--- src/rtl/timer_pkg.sv ---
// Shared encodings for the tick timer controller: channel time units and the
// decade wrap value used by the ms and s prescaler stages.
package timer_pkg;
   localparam logic [1:0] UNIT_US    = 2'd0;
   localparam logic [1:0] UNIT_MS    = 2'd1;
   localparam logic [1:0] UNIT_S     = 2'd2;
   localparam logic [9:0] DECADE_MAX = 10'd999;
endpackage

--- src/rtl/tick_prescaler.sv ---
// Derives 1 us, 1 ms and 1 s single-cycle enable strobes from clk; every
// strobe is a registered output in the clk domain, so no derived clocks exist.
module tick_prescaler
   import timer_pkg::*;
#(
   parameter int CLK_MHZ = 50
) (
   input  logic clk,
   input  logic rst_n,
   output logic tick_us,
   output logic tick_ms,
   output logic tick_s
);

   logic [5:0] us_cnt;
   logic [9:0] ms_cnt;
   logic [9:0] s_cnt;
   logic       us_wrap;
   logic       ms_wrap;
   logic       s_wrap;

   // Wraps cascade on the same edge, so tick_ms/tick_s coincide with tick_us.
   assign us_wrap = (us_cnt == 6'(CLK_MHZ - 1));
   assign ms_wrap = us_wrap && (ms_cnt == DECADE_MAX);
   assign s_wrap  = ms_wrap && (s_cnt == DECADE_MAX);

   always_ff @(posedge clk or negedge rst_n) begin
      if (!rst_n) begin
         us_cnt  <= '0;
         ms_cnt  <= '0;
         s_cnt   <= '0;
         tick_us <= 1'b0;
         tick_ms <= 1'b0;
         tick_s  <= 1'b0;
      end else begin
         tick_us <= us_wrap;
         tick_ms <= ms_wrap;
         tick_s  <= s_wrap;
         us_cnt  <= us_wrap ? '0 : us_cnt + 6'd1;
         if (us_wrap) ms_cnt <= (ms_cnt == DECADE_MAX) ? '0 : ms_cnt + 10'd1;
         if (ms_wrap) s_cnt  <= (s_cnt == DECADE_MAX) ? '0 : s_cnt + 10'd1;
      end
   end

endmodule

--- src/rtl/tick_timer_ctrl.sv ---
// Multi-channel countdown timer: NUM_CH channels count us/ms/s strobes from the
// shared prescaler and emit a one-cycle expire pulse when their count runs out.
module tick_timer_ctrl
   import timer_pkg::*;
#(
   parameter int CLK_MHZ = 50,
   parameter int NUM_CH  = 4,
   parameter int CNT_W   = 16
) (
   input  logic              clk,
   input  logic              rst_n,
   input  logic              cfg_valid,
   output logic              cfg_ready,
   input  logic [2:0]        cfg_ch,
   input  logic [1:0]        cfg_unit,
   input  logic [CNT_W-1:0]  cfg_count,
   input  logic              cfg_periodic,
   output logic              tick_us,
   output logic              tick_ms,
   output logic              tick_s,
   output logic [NUM_CH-1:0] active,
   output logic [NUM_CH-1:0] expire
);

   // Channel index bits above clog2(NUM_CH) are masked off, not range-checked.
   localparam logic [2:0] CH_MASK = 3'((1 << $clog2(NUM_CH)) - 1);

   logic       cfg_fire;
   logic [2:0] wr_ch;

   assign cfg_fire = cfg_valid && cfg_ready;
   assign wr_ch    = cfg_ch & CH_MASK;

   tick_prescaler #(
      .CLK_MHZ (CLK_MHZ)
   ) u_prescaler (
      .clk     (clk),
      .rst_n   (rst_n),
      .tick_us (tick_us),
      .tick_ms (tick_ms),
      .tick_s  (tick_s)
   );

   always_ff @(posedge clk or negedge rst_n) begin
      if (!rst_n) cfg_ready <= 1'b0;
      else        cfg_ready <= 1'b1;
   end

   for (genvar i = 0; i < NUM_CH; i++) begin : g_ch
      logic [CNT_W-1:0] remaining;
      logic [CNT_W-1:0] reload;
      logic [1:0]       ch_unit;
      logic             periodic;
      logic             act;
      logic             exp_pulse;
      logic             sel;
      logic             wr;

      assign wr        = cfg_fire && (wr_ch == 3'(i));
      assign active[i] = act;
      assign expire[i] = exp_pulse;

      // The reserved unit encoding falls through to seconds.
      always_comb begin
         case (ch_unit)
            UNIT_US: sel = tick_us;
            UNIT_MS: sel = tick_ms;
            default: sel = tick_s;
         endcase
      end

      // A write takes priority over a strobe, which also suppresses expiry.
      always_ff @(posedge clk or negedge rst_n) begin
         if (!rst_n) begin
            remaining <= '0;
            reload    <= '0;
            ch_unit   <= UNIT_US;
            periodic  <= 1'b0;
            act       <= 1'b0;
            exp_pulse <= 1'b0;
         end else begin
            exp_pulse <= 1'b0;
            if (wr) begin
               remaining <= cfg_count;
               reload    <= cfg_count;
               ch_unit   <= cfg_unit;
               periodic  <= cfg_periodic;
               act       <= (cfg_count != '0);
            end else if (act && sel) begin
               if (remaining > CNT_W'(1)) begin
                  remaining <= remaining - CNT_W'(1);
               end else begin
                  exp_pulse <= 1'b1;
                  if (periodic) begin
                     remaining <= reload;
                  end else begin
                     act       <= 1'b0;
                     remaining <= '0;
                  end
               end
            end
         end
      end
   end

endmodule

--- config.mk ---
export PLATFORM = asap7
export DESIGN_NAME = tick_timer_ctrl
export DESIGN_NICKNAME = d
export VERILOG_FILES = /design/src/rtl/timer_pkg.sv /design/src/rtl/tick_prescaler.sv /design/src/rtl/tick_timer_ctrl.sv
export SDC_FILE = /design/constraint.sdc
export NUM_CORES = 1
export LEC_CHECK = 0
export ABC_AREA = 1
export BUFFER_PORTS_ARGS = -buffer_cell BUFx2_ASAP7_75t_R
export CAP_MARGIN = 40
export CORE_ASPECT_RATIO = 1.25
export CORE_UTILIZATION = 40
export CORNER = BC
export DETAILED_ROUTE_END_ITERATION = 10
export GPL_TIMING_DRIVEN = 0
export HOLD_SLACK_MARGIN = 2.0
export PLACE_DENSITY_LB_ADDON = 0.25
export SLEW_MARGIN = 15
export SYNTH_ARGS = -nofsm -noshare
export SYNTH_HDL_FRONTEND = slang
export SYNTH_SLANG_ARGS = --single-unit
--- constraint.sdc ---
# times in ps, capacitances in fF
create_clock -name clk -period 240 [get_ports clk]
set_input_delay 48 -clock clk [delete_from_list [all_inputs] [get_ports clk]]
set_output_delay 48 -clock clk [all_outputs]
set_load 0.5 [all_outputs]
# --- Yosys cells after proc, flatten, opt, wreduce, memory -nomap -nowiden ---
# Index checks and enable logic that the tools add are counted.
totals:
  out_inout_bits: 12
  elab_cells: 136
  reg_bits: 178
op_classes:
  n_lt_le_gt_ge: 4
  addsub: 7
  mux: 51
  eq_ne: 18
  n_reduce_logical: 25
op_table:
  columns: ["cell", "count"]
  rows:
  - ["$mux 16", 16]
  - ["$gt 16x1->1 const B", 4]
  - ["$sub 16x1->16 const B", 4]
  - ["$mux 1", 28]
  - ["$add 10x1->10 const B", 2]
  - ["$eq 10x10->1 const B", 2]
  - ["$mux 10", 2]
  - ["$reduce_bool 16->1", 1]
  - ["$reduce_and 3->1", 4]
  - ["$logic_and 1x1->1", 11]
  - ["$eq 2x1->1 const B", 5]
  - ["$logic_not 2->1", 4]
  - ["$ne 2x1->1 const B", 4]
  - ["$ne 2x2->1 const B", 4]
  - ["$pmux 1 s2", 4]
  - ["$reduce_bool 2->1", 4]
  - ["$add 6x1->6 const B", 1]
  - ["$eq 6x6->1 const B", 1]
  - ["$mux 6", 1]
  - ["$eq 2x2->1 const B", 2]
  - ["$logic_not 3->1", 1]

# --- Depth between registers and ports, before layout ---
# Gate-level depths: netlist (run 1).
logic_depth:
  ltp_word: 5
  mapped_depth: 10

# --- Hierarchy ---
# Synthesis (run 1) repeated with hierarchy kept, for this count alone.
hier_totals:
  hier_cells: 1262
  hier_area_um2: 170.353
by_module_without_submodules:
  columns: ["mod", "cells_per_inst", "instances", "seq_area_each_um2", "area_each_um2"]
  rows:
  - ["tick_timer_ctrl", 1084, 1, 56.483, 144.342]
  - ["tick_prescaler", 178, 1, 10.993, 26.011]

# --- Worst setup path before layout (run 1) ---
# No wires, ideal clock.
synth_path:
  path_type: "register to register"
  start: "reg g_ch[1].remaining[8]"
  end: "reg g_ch[1].remaining[7]"
  n_path_buf: 0
  arrival_time_ps: 191.2
  required_ps: 224.6
  path_stages_with_launch: 10
  setup_ps: 15.4
  setup_slack_ps: 33.4
  cell_sequence: "DFFASRHQNx1 -> NAND2x2 -> NOR2x2 -> NAND2x1 -> NOR2x2 -> INVx3 -> NAND2x1 -> OAI21x1 -> NAND2x1 -> NAND3x1"
synth_between:
  elab_chain_len: 4
synth_lines:
  columns: ["item", "line", "rtl"]
  rows:
  - ["start: declaration", "tick_timer_ctrl.sv:50", "logic [CNT_W-1:0] remaining;"]
  - ["start signal: assignment", "tick_timer_ctrl.sv:84", "remaining <= cfg_count;"]
  - ["start signal: assignment", "tick_timer_ctrl.sv:91", "remaining <= remaining - CNT_W'(1);"]
  - ["start signal: assignment", "tick_timer_ctrl.sv:95", "remaining <= reload;"]
  - ["$gt 16x1->1", "tick_timer_ctrl.sv:90", "if (remaining > CNT_W'(1)) begin"]
  - ["$mux 16", "tick_timer_ctrl.sv:90", null]
  - ["$mux 16", "tick_timer_ctrl.sv:89", "end else if (act && sel) begin"]
  - ["$mux 16", "tick_timer_ctrl.sv:83", "if (wr) begin"]
# No other way between the ends. The select of a mux whose other input is x is not followed.
# A chain may end at the register's enable or synchronous reset.

# --- Worst setup path after layout (run 1) ---
layout_path:
  start: "reg g_ch[1].remaining[0]"
  end: "reg g_ch[1].remaining[13]"
layout_between:
  elab_chain_len: 4
  elab_cells_between_ends: 5
  cone_classes: "add/sub: 1; order compare: 1; mux: 3"
layout_lines:
  columns: ["item", "line"]
  rows:
  - ["$sub 16x1->16 / $gt 16x1->1 (equally long branches)", "tick_timer_ctrl.sv:91, tick_timer_ctrl.sv:90"]
  - ["$mux 16 (*)", "tick_timer_ctrl.sv:90"]
  - ["$mux 16 (*)", "tick_timer_ctrl.sv:89"]
  - ["$mux 16 (*)", "tick_timer_ctrl.sv:83"]
# Every way passes the cells marked *; elsewhere a longest branch is shown, timed or not. The select of a mux whose other input is x is not followed.

==> results.txt, run 1 <==
status: completed
Worst path top cell family by delay: simple AND/OR/NAND/NOR gates
Hold Path Class: in -> async
share of layout cells above drive strength 1: 20.0%
most numerous cell in the Yosys netlist: INVx1
Die Y-Extent: 24.6 um
Worst VDD drop: 8.78 mV
worst reg2reg path depth: 7
vias in the first global route: 10,300
Initial DRT Pass Iterations: 4
number of diodes: 0
initial core utilization: 40.5%
RR Endpoint: g_ch[1].remaining[13]
Post-Syn Area: 164 um^2
Mapped Cells: 1,233
CP Capture Type: register
CTS tree: built
clk slew on worst S/H paths: 17 ps
Avg Cell Area, Syn: 0.133 um^2
Core Footprint: 405 um^2
LEAKAGE: 92.9 nW
largest family of logic cells by synthesized area: simple AND/OR/NAND/NOR gates
RSZ-0062 raised after global routing: false
H-tree depth reported by CTS: 4
Clock Latency Late Sink: 63 ps
Pwr per Cell Area: 26,800 nW/um^2
Synth area leader: DFFASRHQNx1
Setup-failing EPs final: 0
sequential share of power: 33.9%
# fillers: 2,102
Crit path required time: 284 ps
max-slew violations: 0
DRC: 0
placed cells: 1,613
CP Cell Sequence: NAND2x1, NOR2x1, NAND2x1, NOR2x1, XOR2x2, AOI22x1, OAI21x1
xor/xnor share of the synthesized area: 3.52%
Clock power frac: 24.3%
hpwl dp: 2550 um
IO Pins: 37
Final Skew: 6.33 ps
worst path arrival time: 277 ps
Worst Setup SP: g_ch[1].remaining[0]
worst slew pin tran: 138 ps
drt via density: 6.73
Post-Route WL: 3450 um
top cells by count, synth: INVx1, DFFASRHQNx1, NOR2x1
clk root buf: BUFx8
period utilization: 96.8%
synthesized flop and latch total: 178
Area Overhead vs Synth: 14.0%
Die Wd: 20.1 um
Simple-Gate Fraction of Synth Area: 26.0%
M4 WL: 240 um
CTS max path bufs: 2
Antenna Nets Post-Route: 0
NetSw: 0.00203 W
GRT Total Usage: 8.63%
Slowest-stage cell, CP: DFFASRHQNx1
WL/cell: 2.09 um
top-area cell type share of the netlist area: 41.1%
DR iter-0 viols: 298
first-pass GRT wire length: 5410 um
row cnt: 83
Seq/Total Area, Yosys: 41.1%
Final min period: 232 ps
I/O Buffers: 34
worst path bufs/invs: 0
Hold Slack: 3.98 ps
Relative slew margins: 56.8%
yosys warns: 1
Crit Path Class: reg -> reg
Comb power frac: 41.8%
Max Cap Violations: 0
Worst R2R Setup Slack: 8 ps
post_cts resized: 0
Sw Ratio: 40.5%
ys async rst share: 100%
Distinct cells, synth: 40
Fin. Hold Viols: 0
grt total ovfl: 0
Final Wtd Congestion: 0.564
Peak Freq: 4.30 GHz
Nets: 1,494
Sink Count: 178
Worst path max stage delay: 57 ps
vias: 11,100
crit-path max FO: 6
top cells by area, synth: DFFASRHQNx1, OAI21x1, NOR2x1
M3 wire length: 1800 um
DIE AREA: 496 um^2
wl on M2: 1360 um
crit start category: register
Layout Cells excl Fill: 1,648
TritonCTS buffer count: 17
Compound-Gate Fraction of Synth Area: 21.8%
largest net degree at the start of global routing: 69
internal power: 0.00299 W
post-synthesis adder-cell area fraction: 0%
RR Startpoint: g_ch[1].remaining[0]
Synth Flop Type: DFFASRHQNx1
[metal layers]
metal | share of wire [%] | vias to the layer above | track usage (%)
M1 | - | 4243 | -
M2 | 39 | 6341 | 20.3
M3 | 52 | 464 | 18.3
M4 | 7.0 | 38 | 1.38
M5 | 1.4 | 0 | 1.94
M6 | 0 | 0 | 0
M7 | 0 | - | 0
[worst reg2reg max path, stage delays in order, from the launching register on]
cell and delay, ps:
DFFASRHQNx1 57, NAND2x1 26, NOR2x1 27, NAND2x1 35, NOR2x1 22, XOR2x2 29
AOI22x1 8, OAI21x1 10
[layout by cell type, fill, tap and decap left out, types with 7 or more instances in the layout]
cell type,synthesis,final
XNOR2x2,8,8
XOR2x2,28,28
BUFx3,7,7
OA21x2,62,62
AND2x2,38,38
INVx5,1,7
BUFx2,29,66
INVx2,9,9
AND3x1,55,55
TIEHIx1,1,179
AND4x1,14,14
BUFx16f,0,18
NOR2x1,144,144
INVx1,187,187
NAND2x1,134,134
AOI22x1,12,12
AO21x1,86,86
NAND2x2,18,18
NAND3x1,7,7
AOI21x1,44,44
OAI21x1,116,116
NOR2x2,11,11
DFFASRHQNx1,178,178
NOR3x1,8,8
OR4x1,10,10
[what timing repair did]
action	4_1_cts	5_1_grt
endpoints found under the hold margin	21	1
hold buffers	2	1
setup buffers	0	0
[cells by family (layout without fill, tap and decap cells)]
group | Yosys count | count (layout)
and+or+nand+nor | 447 | 447
DFF | 178 | 178
xor gates and xnor gates | 36 | 36
buffers and inverters | 241 | 312
AOI/OAI and AO/OA | 330 | 330
other | 1 | 179
[how the worst max path moves through the flow]
stage	endpoint	slack [ps]	depth (start not counted)
5_1_grt	g_ch[3].remaining[12]	2	7
6_report	g_ch[1].remaining[13]	8	7
2_1_floorplan	g_ch[1].remaining[7]	33	9
3_5_place_dp	g_ch[0].act	10	9
3_3_place_gp	g_ch[0].remaining[10]	-57	1
4_1_cts	g_ch[1].remaining[0]	10	9
[flip-flops by register name, summed over array words and instances (netlist names), 4 cells and up]
name                flops
g_ch.remaining         64
g_ch.ch_unit            8
u_prescaler.s_cnt      10
g_ch.act                4
g_ch.exp_pulse          4
u_prescaler.ms_cnt     10
u_prescaler.us_cnt      6
g_ch.reload            64
g_ch.periodic           4
[stage by stage]
stage | TNS (ps) | total power, W | area (um^2) | util [%] | worst slack, ps
after floorplan | 0 | 0.00358 | 172 | - | 33.4
after global placement | -6818 | 0.00380 | 179 | 44.2 | -56.9
after detailed placement | 0 | 0.00382 | 180 | 44.4 | 10.5
after CTS | 0 | 0.00504 | 187 | 46.1 | 9.61
after global routing | 0 | 0.00520 | 187 | 46.2 | 1.89
final | 0 | 0.00502 | 187 | 46.2 | 7.66
[power groups by stage]
stage / clock network (W) / registers [W] / logic [W]
2_1_floorplan: 0 / 0.00168 / 0.00190
3_3_place_gp: 0 / 0.00173 / 0.00207
3_5_place_dp: 0 / 0.00172 / 0.00209
4_1_cts: 0.00124 / 0.00171 / 0.00210
5_1_grt: 0.00127 / 0.00173 / 0.00220
6_report: 0.00122 / 0.00170 / 0.00210
[area by class of cell]
cell class	instances	area, um^2	area share [%]
plain buffers	40	3.28	1.75
repair buffers	39	3.38	1.81
clock buffers	19	5.55	2.97
flip-flops and latches	178	67.5	36.1
well taps	166	4.84	2.59
clock inverters	13	1.44	0.771
tie cells	179	7.83	4.18
multi-input cells	813	84.2	45.0
inverters	201	9.11	4.87
Power figures use the tool's default switching activity.
==> run 2: changes to the inputs <==
==> constraint.sdc (replaced) <==
# times in ps, capacitances in fF
create_clock -name clk -period 240 [get_ports clk]
set_input_delay 36 -clock clk [delete_from_list [all_inputs] [get_ports clk]]
set_output_delay 36 -clock clk [all_outputs]
set_load 0.5 [all_outputs]
==> results.txt, run 2 (synthesized netlist as in run 1, its figures left out) <==
status: completed
sequential share of power: 33.9% (about the same)
hpwl dp: 2550 um (unchanged)
WL/cell: 2.09 um (about the same)
post_cts resized: 0 (unchanged)
CTS tree: built
CP Capture Type: register
Nets: 1,500 (+0.40%)
worst path arrival time: 276 ps (about the same)
Clock Latency Late Sink: 63 ps (about the same)
Layout Cells excl Fill: 1,654 (+0.36%)
H-tree depth reported by CTS: 4 (unchanged)
Final Power: 0.00502 W (about the same)
share of layout cells above drive strength 1: 20.4% (+0.32 points)
Worst VDD drop: 8.78 mV (about the same)
Die Wd: 20.1 um (unchanged)
Sink Count: 178 (unchanged)
placed cells: 1,613 (unchanged)
commonest non-fill, non-tap cells in the layout: INVx1, TIEHIx1, DFFASRHQNx1
Crit Path Class: reg -> reg
CP Cell Sequence: NAND2x2, NOR2x2, NAND2x1, NOR2x2, INVx3, NAND2x1, INVx1, AOI21x1, AOI22x1
Relative slew margins: 59.9% (+3.1 points)
vias: 11,100 (+0.34%)
crit start category: register
Peak Freq: 4.33 GHz (+0.49%)
grt total ovfl: 0 (unchanged)
Crit path required time: 285 ps (about the same)
Hold Path Class: in -> reg
CTS max path bufs: 2 (unchanged)
worst slew pin tran: 128 ps (-9.81 ps)
Final min period: 231 ps (-1.12 ps)
I/O Buffers: 34 (unchanged)
Final Skew: 6.80 ps (+0.467 ps)
Post-Route WL: 3460 um (+0.38%)
Final Wtd Congestion: 0.564 (unchanged)
RSZ-0062 raised after global routing: false
IO Pins: 37 (unchanged)
Fin. Hold Viols: 0 (unchanged)
Finished Core Util: 46.3% (+0.11 points)
DRC: 0 (unchanged)
# fillers: 2,111 (+0.43%)
Worst path max stage delay: 59 ps (+2 ps)
DIE AREA: 496 um^2 (unchanged)
Final Cell Area: 188 um^2 (+0.23%)
DP Area: 180 um^2 (unchanged)
clk slew on worst S/H paths: 15 ps (-2 ps)
number of diodes: 0 (unchanged)
first-pass GRT wire length: 5440 um (+0.50%)
NetSw: 0.00203 W (about the same)
Antenna Nets Post-Route: 0 (unchanged)
Core Footprint: 405 um^2 (unchanged)
drt via density: 6.73 (about the same)
clk root buf: BUFx8
max-slew violations: 0 (unchanged)
Area Overhead vs Synth: 14.3%
crit-path max FO: 8 (+2)
Slowest-stage cell, CP: DFFASRHQNx1
biggest regs: g_ch.reload (64), g_ch.remaining (64)
period utilization: 96.3% (-0.47 points)
most common cell after layout, fill and taps aside: INVx1
Worst R2R Setup Slack: 9 ps (about the same)
Comb power frac: 41.8% (about the same)
internal power: 0.00299 W (about the same)
Pwr per Cell Area: 26,800 nW/um^2 (-0.18%)
Hold Slack: 3.85 ps (-0.135 ps)
vias in the first global route: 10,300 (+0.20%)
row cnt: 83 (unchanged)
Sw Ratio: 40.4% (about the same)
LEAKAGE: 93.1 nW (+0.28%)
Clock power frac: 24.3% (about the same)
initial core utilization: 40.5% (unchanged)
largest net degree at the start of global routing: 69 (unchanged)
DR iter-0 viols: 269 (-9.7%)
Initial DRT Pass Iterations: 4 (unchanged)
TritonCTS buffer count: 17 (unchanged)
GRT Total Usage: 8.68% (+0.047 points)
Die Y-Extent: 24.6 um (unchanged)
Max Cap Violations: 0 (unchanged)
Setup-failing EPs final: 0 (unchanged)
run 2: cell count changes in the layout (fill, tap and decap cells not counted), sizes merged:
| cell | previous run | this run |
|---|---|---|
| BUF | 98 | 104 |
run 2: per-stage QoR:
step,setup slack (ps),setup TNS [ps]
after global placement,-44.9,-4682
after detailed placement,14.5,0
after CTS,9.61,0
final,8.79,0
after floorplan,33.4,0
after global routing,1.89,0
run 2: critical path: cells and delay by family, from the launching register on:
kind,cells,cell delay (ps)
AND/OR/NAND/NOR,5,98
flip-flops,1,59
AO/OA/AOI/OAI,2,22
buffers and inverters,2,32
run 2: layout make-up:
type	count	area [um^2]	share of cell area (%)
inverters	201	9.11	4.86
tie cells	179	7.83	4.17
repair buffers	45	3.82	2.04
plain buffers	40	3.28	1.75
multi-input cells	813	84.2	44.9
flip-flops and latches	178	67.5	36.0
well taps	166	4.84	2.58
clock inverters	13	1.44	0.770
clock buffers	19	5.55	2.96
run 2: worst paths after layout:
path	end	cells past startpoint	from
setup / recovery	g_ch[1].remaining[0]	9	g_ch[1].remaining[8]
max in group asynchronous	g_ch[0].remaining[9]	4	rst_n
hold reg to reg	u_prescaler.us_cnt[0]	0	u_prescaler.us_cnt[0]
setup reg to reg	g_ch[1].remaining[0]	9	g_ch[1].remaining[8]
hold / removal	g_ch[0].ch_unit[0]	3	cfg_unit[0]
min in group asynchronous	g_ch[1].remaining[0]	3	rst_n
run 2: power groups by stage:
stage          Clock, W  Combinational, W  Sequential [W]
3_5_place_dp          0           0.00209         0.00172
6_report        0.00122           0.00210         0.00170
5_1_grt         0.00127           0.00220         0.00173
4_1_cts         0.00124           0.00210         0.00171
2_1_floorplan         0           0.00190         0.00168
3_3_place_gp          0           0.00207         0.00173
run 2: metal layers:
metal	global-route usage, %	up-vias	wire [um]
M4	1.37	36	234
M1	-	4255	-
M7	0	-	0
M3	18.5	455	1820
M6	0	0	0
M2	20.4	6378	1360
M5	1.94	0	49
run 2: timing repair:
action                    in CTS  in global routing
hold buffers                   9                  0
setup buffers                  0                  0
hold endpoints to repair      60                  0
==> run 3: changes to the inputs <==
--- a/config.mk
+++ b/config.mk
@@ -5,7 +5,6 @@
 export SDC_FILE = /design/constraint.sdc
 export NUM_CORES = 1
 export LEC_CHECK = 0
-export ABC_AREA = 1
 export BUFFER_PORTS_ARGS = -buffer_cell BUFx2_ASAP7_75t_R
 export CAP_MARGIN = 40
 export CORE_ASPECT_RATIO = 1.25
@@ -14,7 +13,7 @@
 export DETAILED_ROUTE_END_ITERATION = 10
 export GPL_TIMING_DRIVEN = 0
 export HOLD_SLACK_MARGIN = 2.0
-export PLACE_DENSITY_LB_ADDON = 0.25
+export PLACE_DENSITY_LB_ADDON = 0.12
 export SLEW_MARGIN = 15
 export SYNTH_ARGS = -nofsm -noshare
 export SYNTH_HDL_FRONTEND = slang
==> results.txt, run 3 <==
status: completed
CP Capture Type: register
CTS tree: built
number of diodes: 0 (unchanged)
RR Endpoint: g_ch[2].remaining[7]
Hold Path Depth: 3 (unchanged)
DRC: 0 (unchanged)
worst hold start: cfg_count[11]
Hold Path Class: in -> reg
worst path arrival time: 287 ps (+10 ps)
Sink Count: 178 (unchanged)
drt via density: 7.41 (+10%)
top-area cell type share of the netlist area: 44.2% (+3.0 points)
Die Y-Extent: 23.9 um (-3.2%)
worst reg2reg path depth: 6 (-3)
Post-Route WL: 3590 um (+3.6%)
RSZ-0062 raised after global routing: false
LEAKAGE: 89.6 nW (-3.8%)
DP Area: 168 um^2 (-6.4%)
hpwl dp: 2470 um (-3.1%)
Synth Flop Type: DFFASRHQNx1
Hold Slack: 3.42 ps (-0.426 ps)
Finished Core Util: 47.1% (+0.85 points)
Pwr per Cell Area: 25,500 nW/um^2 (-4.7%)
Core Footprint: 377 um^2 (-7.1%)
first-pass GRT wire length: 5510 um (+1.3%)
Final Wtd Congestion: 0.559 (-0.90%)
RR Startpoint: g_ch[2].remaining[5]
top cells by area, synth: DFFASRHQNx1, AO21x1, AND2x2
Clock Latency Late Sink: 64 ps (about the same)
DR iter-0 viols: 276 (+2.6%)
IO Pins: 37 (unchanged)
setup TNS: 0 ps (unchanged)
clk root buf: BUFx8
top cells by count, synth: DFFASRHQNx1, INVx1, AO21x1
most numerous cell in the Yosys netlist: DFFASRHQNx1
I/O Buffers: 33 (-2.9%)
Mapped Cells: 1,062 (-14%)
Final min period: 232 ps (+1.22 ps)
max-slew violations: 0 (unchanged)
Antenna Nets Post-Route: 0 (unchanged)
grt total ovfl: 0 (unchanged)
Crit path required time: 294 ps (+9 ps)
initial core utilization: 40.6% (+0.075 points)
Distinct cells, synth: 39 (-2.5%)
worst slew pin tran: 142 ps (+14.2 ps)
Seq/Total Area, Yosys: 44.2% (+3.0 points)
WHS Endpoint: g_ch[3].reload[11]
Final Cell Area: 178 um^2 (-5.4%)
clk slew on worst S/H paths: 15 ps (about the same)
GRT Total Usage: 9.50% (+0.82 points)
largest net degree at the start of global routing: 78 (+13%)
Relative slew margins: 55.5% (-4.4 points)
Avg Cell Area, Syn: 0.144 um^2 (+8.1%)
row cnt: 80 (-3.6%)
Area Overhead vs Synth: 16.2%
Synth area leader: DFFASRHQNx1
Nets: 1,339 (-11%)
Crit Path Class: reg -> reg
period utilization: 96.8% (+0.51 points)
most common cell after layout, fill and taps aside: TIEHIx1
share of layout cells above drive strength 1: 28.5% (+8.1 points)
Worst R2R Setup Slack: 8 ps (about the same)
WL/cell: 2.41 um (+15%)
Worst VDD drop: 8.58 mV (-2.3%)
Max Cap Violations: 0 (unchanged)
Die Wd: 19.5 um (-3.2%)
DIE AREA: 465 um^2 (-6.3%)
yosys warns: 1 (unchanged)
CTS max path bufs: 2 (unchanged)
H-tree depth reported by CTS: 4 (unchanged)
Final Skew: 6.19 ps (-0.610 ps)
crit start category: register
synthesized flop and latch total: 178 (unchanged)
crit-path max FO: 9 (+1)
vias: 11,000 (-0.92%)
Post-Syn Area: 153 um^2 (-6.9%)
# fillers: 2,055 (-2.7%)
vias in the first global route: 9,820 (-4.6%)
Setup-failing EPs final: 0 (unchanged)
Initial DRT Pass Iterations: 4 (unchanged)
TritonCTS buffer count: 17 (unchanged)
ys async rst share: 100% (unchanged)
biggest regs: g_ch.reload (64), g_ch.remaining (64)
commonest non-fill, non-tap cells in the layout: TIEHIx1, DFFASRHQNx1, INVx1
Fin. Hold Viols: 0 (unchanged)
Peak Freq: 4.30 GHz (-0.53%)
-- run 3: changes by cell type after synthesis, sizes merged, moves of 43 or more --
cell | previous run | this run
NOR2 | 155 | 30
NAND2 | 152 | 46
AND2 | 39 | 82
INV | 201 | 132
OA21 | 62 | 18
OAI21 | 116 | 41
-- run 3: final cells by class --
class | instances | area (um^2) | share of cell area, %
well taps | 160 | 4.67 | 2.63
clock buffers | 18 | 5.54 | 3.12
repair buffers | 55 | 4.62 | 2.60
clock inverters | 14 | 2.08 | 1.17
multi-input cells | 687 | 74.6 | 42.0
plain buffers | 64 | 4.86 | 2.74
flip-flops and latches | 178 | 67.5 | 38.0
tie cells | 179 | 7.83 | 4.41
inverters | 132 | 5.80 | 3.27
-- run 3: power by group --
part	total (W)	switching, W	internal, W	leakage, nW
Clock	0.00125	0.000542	0.000711	6.76
Sequential	0.00168	0.000337	0.00134	20.1
Combinational	0.00160	0.000690	0.000910	62.7
-- run 3: routing by layer --
| metal | track usage [%] | wire length, um |
|---|---|---|
| M7 | 0 | 0 |
| M6 | 0 | 0 |
| M4 | 2.04 | 265 |
| M2 | 21.8 | 1410 |
| M5 | 2.18 | 65 |
| M3 | 20.2 | 1840 |
-- run 3: worst max-delay path, cell delays in order, from the launching register on --
cell	delay, ps
DFFASRHQNx1	53
AND3x1	38
AND4x1	25
BUFx2	24
INVx1	28
OA211x2	40
AO211x2	16
-- run 3: kinds of logic after synthesis --
group,synth area share (%)
AOI/OAI and AO/OA,22.5
buffers and inverters,6.98
xor gates and xnor gates,5.35
and+or+nand+nor,21.0
DFF,44.2
other,0.0286
-- run 3: through the flow --
stage	total power (W)	setup WS [ps]	cells
after global routing	0.00468	1.20	1487
after detailed placement	0.00328	-4.45	1435
after CTS	0.00454	0.0652	1485
final	0.00453	7.56	1487
after floorplan	0.00307	11.1	1240
after global placement	0.00327	-42.8	1433
-- run 3: worst max path at each step --
stage                           from                   end  slack, ps  cells past startpoint
2_1_floorplan  u_prescaler.us_cnt[0]  u_prescaler.s_cnt[2]         11                      6
3_3_place_gp                   rst_n  g_ch[2].remaining[2]        -43                      1
3_5_place_dp   u_prescaler.us_cnt[0]    u_prescaler.tick_s         -4                      7
4_1_cts          u_prescaler.tick_us  g_ch[0].remaining[8]       0.07                      6
5_1_grt        g_ch[2].remaining[13]  g_ch[2].remaining[7]          1                      6
6_report        g_ch[2].remaining[5]  g_ch[2].remaining[7]          8                      6
-- run 3: repair_timing --
| item | CTS | global route |
|---|---|---|
| cloned | 0 | 0 |
| hold endpoints to repair | 68 | 2 |
| setup buffers | 4 | 1 |
| resized for setup | 0 | 1 |
| hold buffers | 14 | 1 |
| setup endpoints to repair | 18 | 9 |
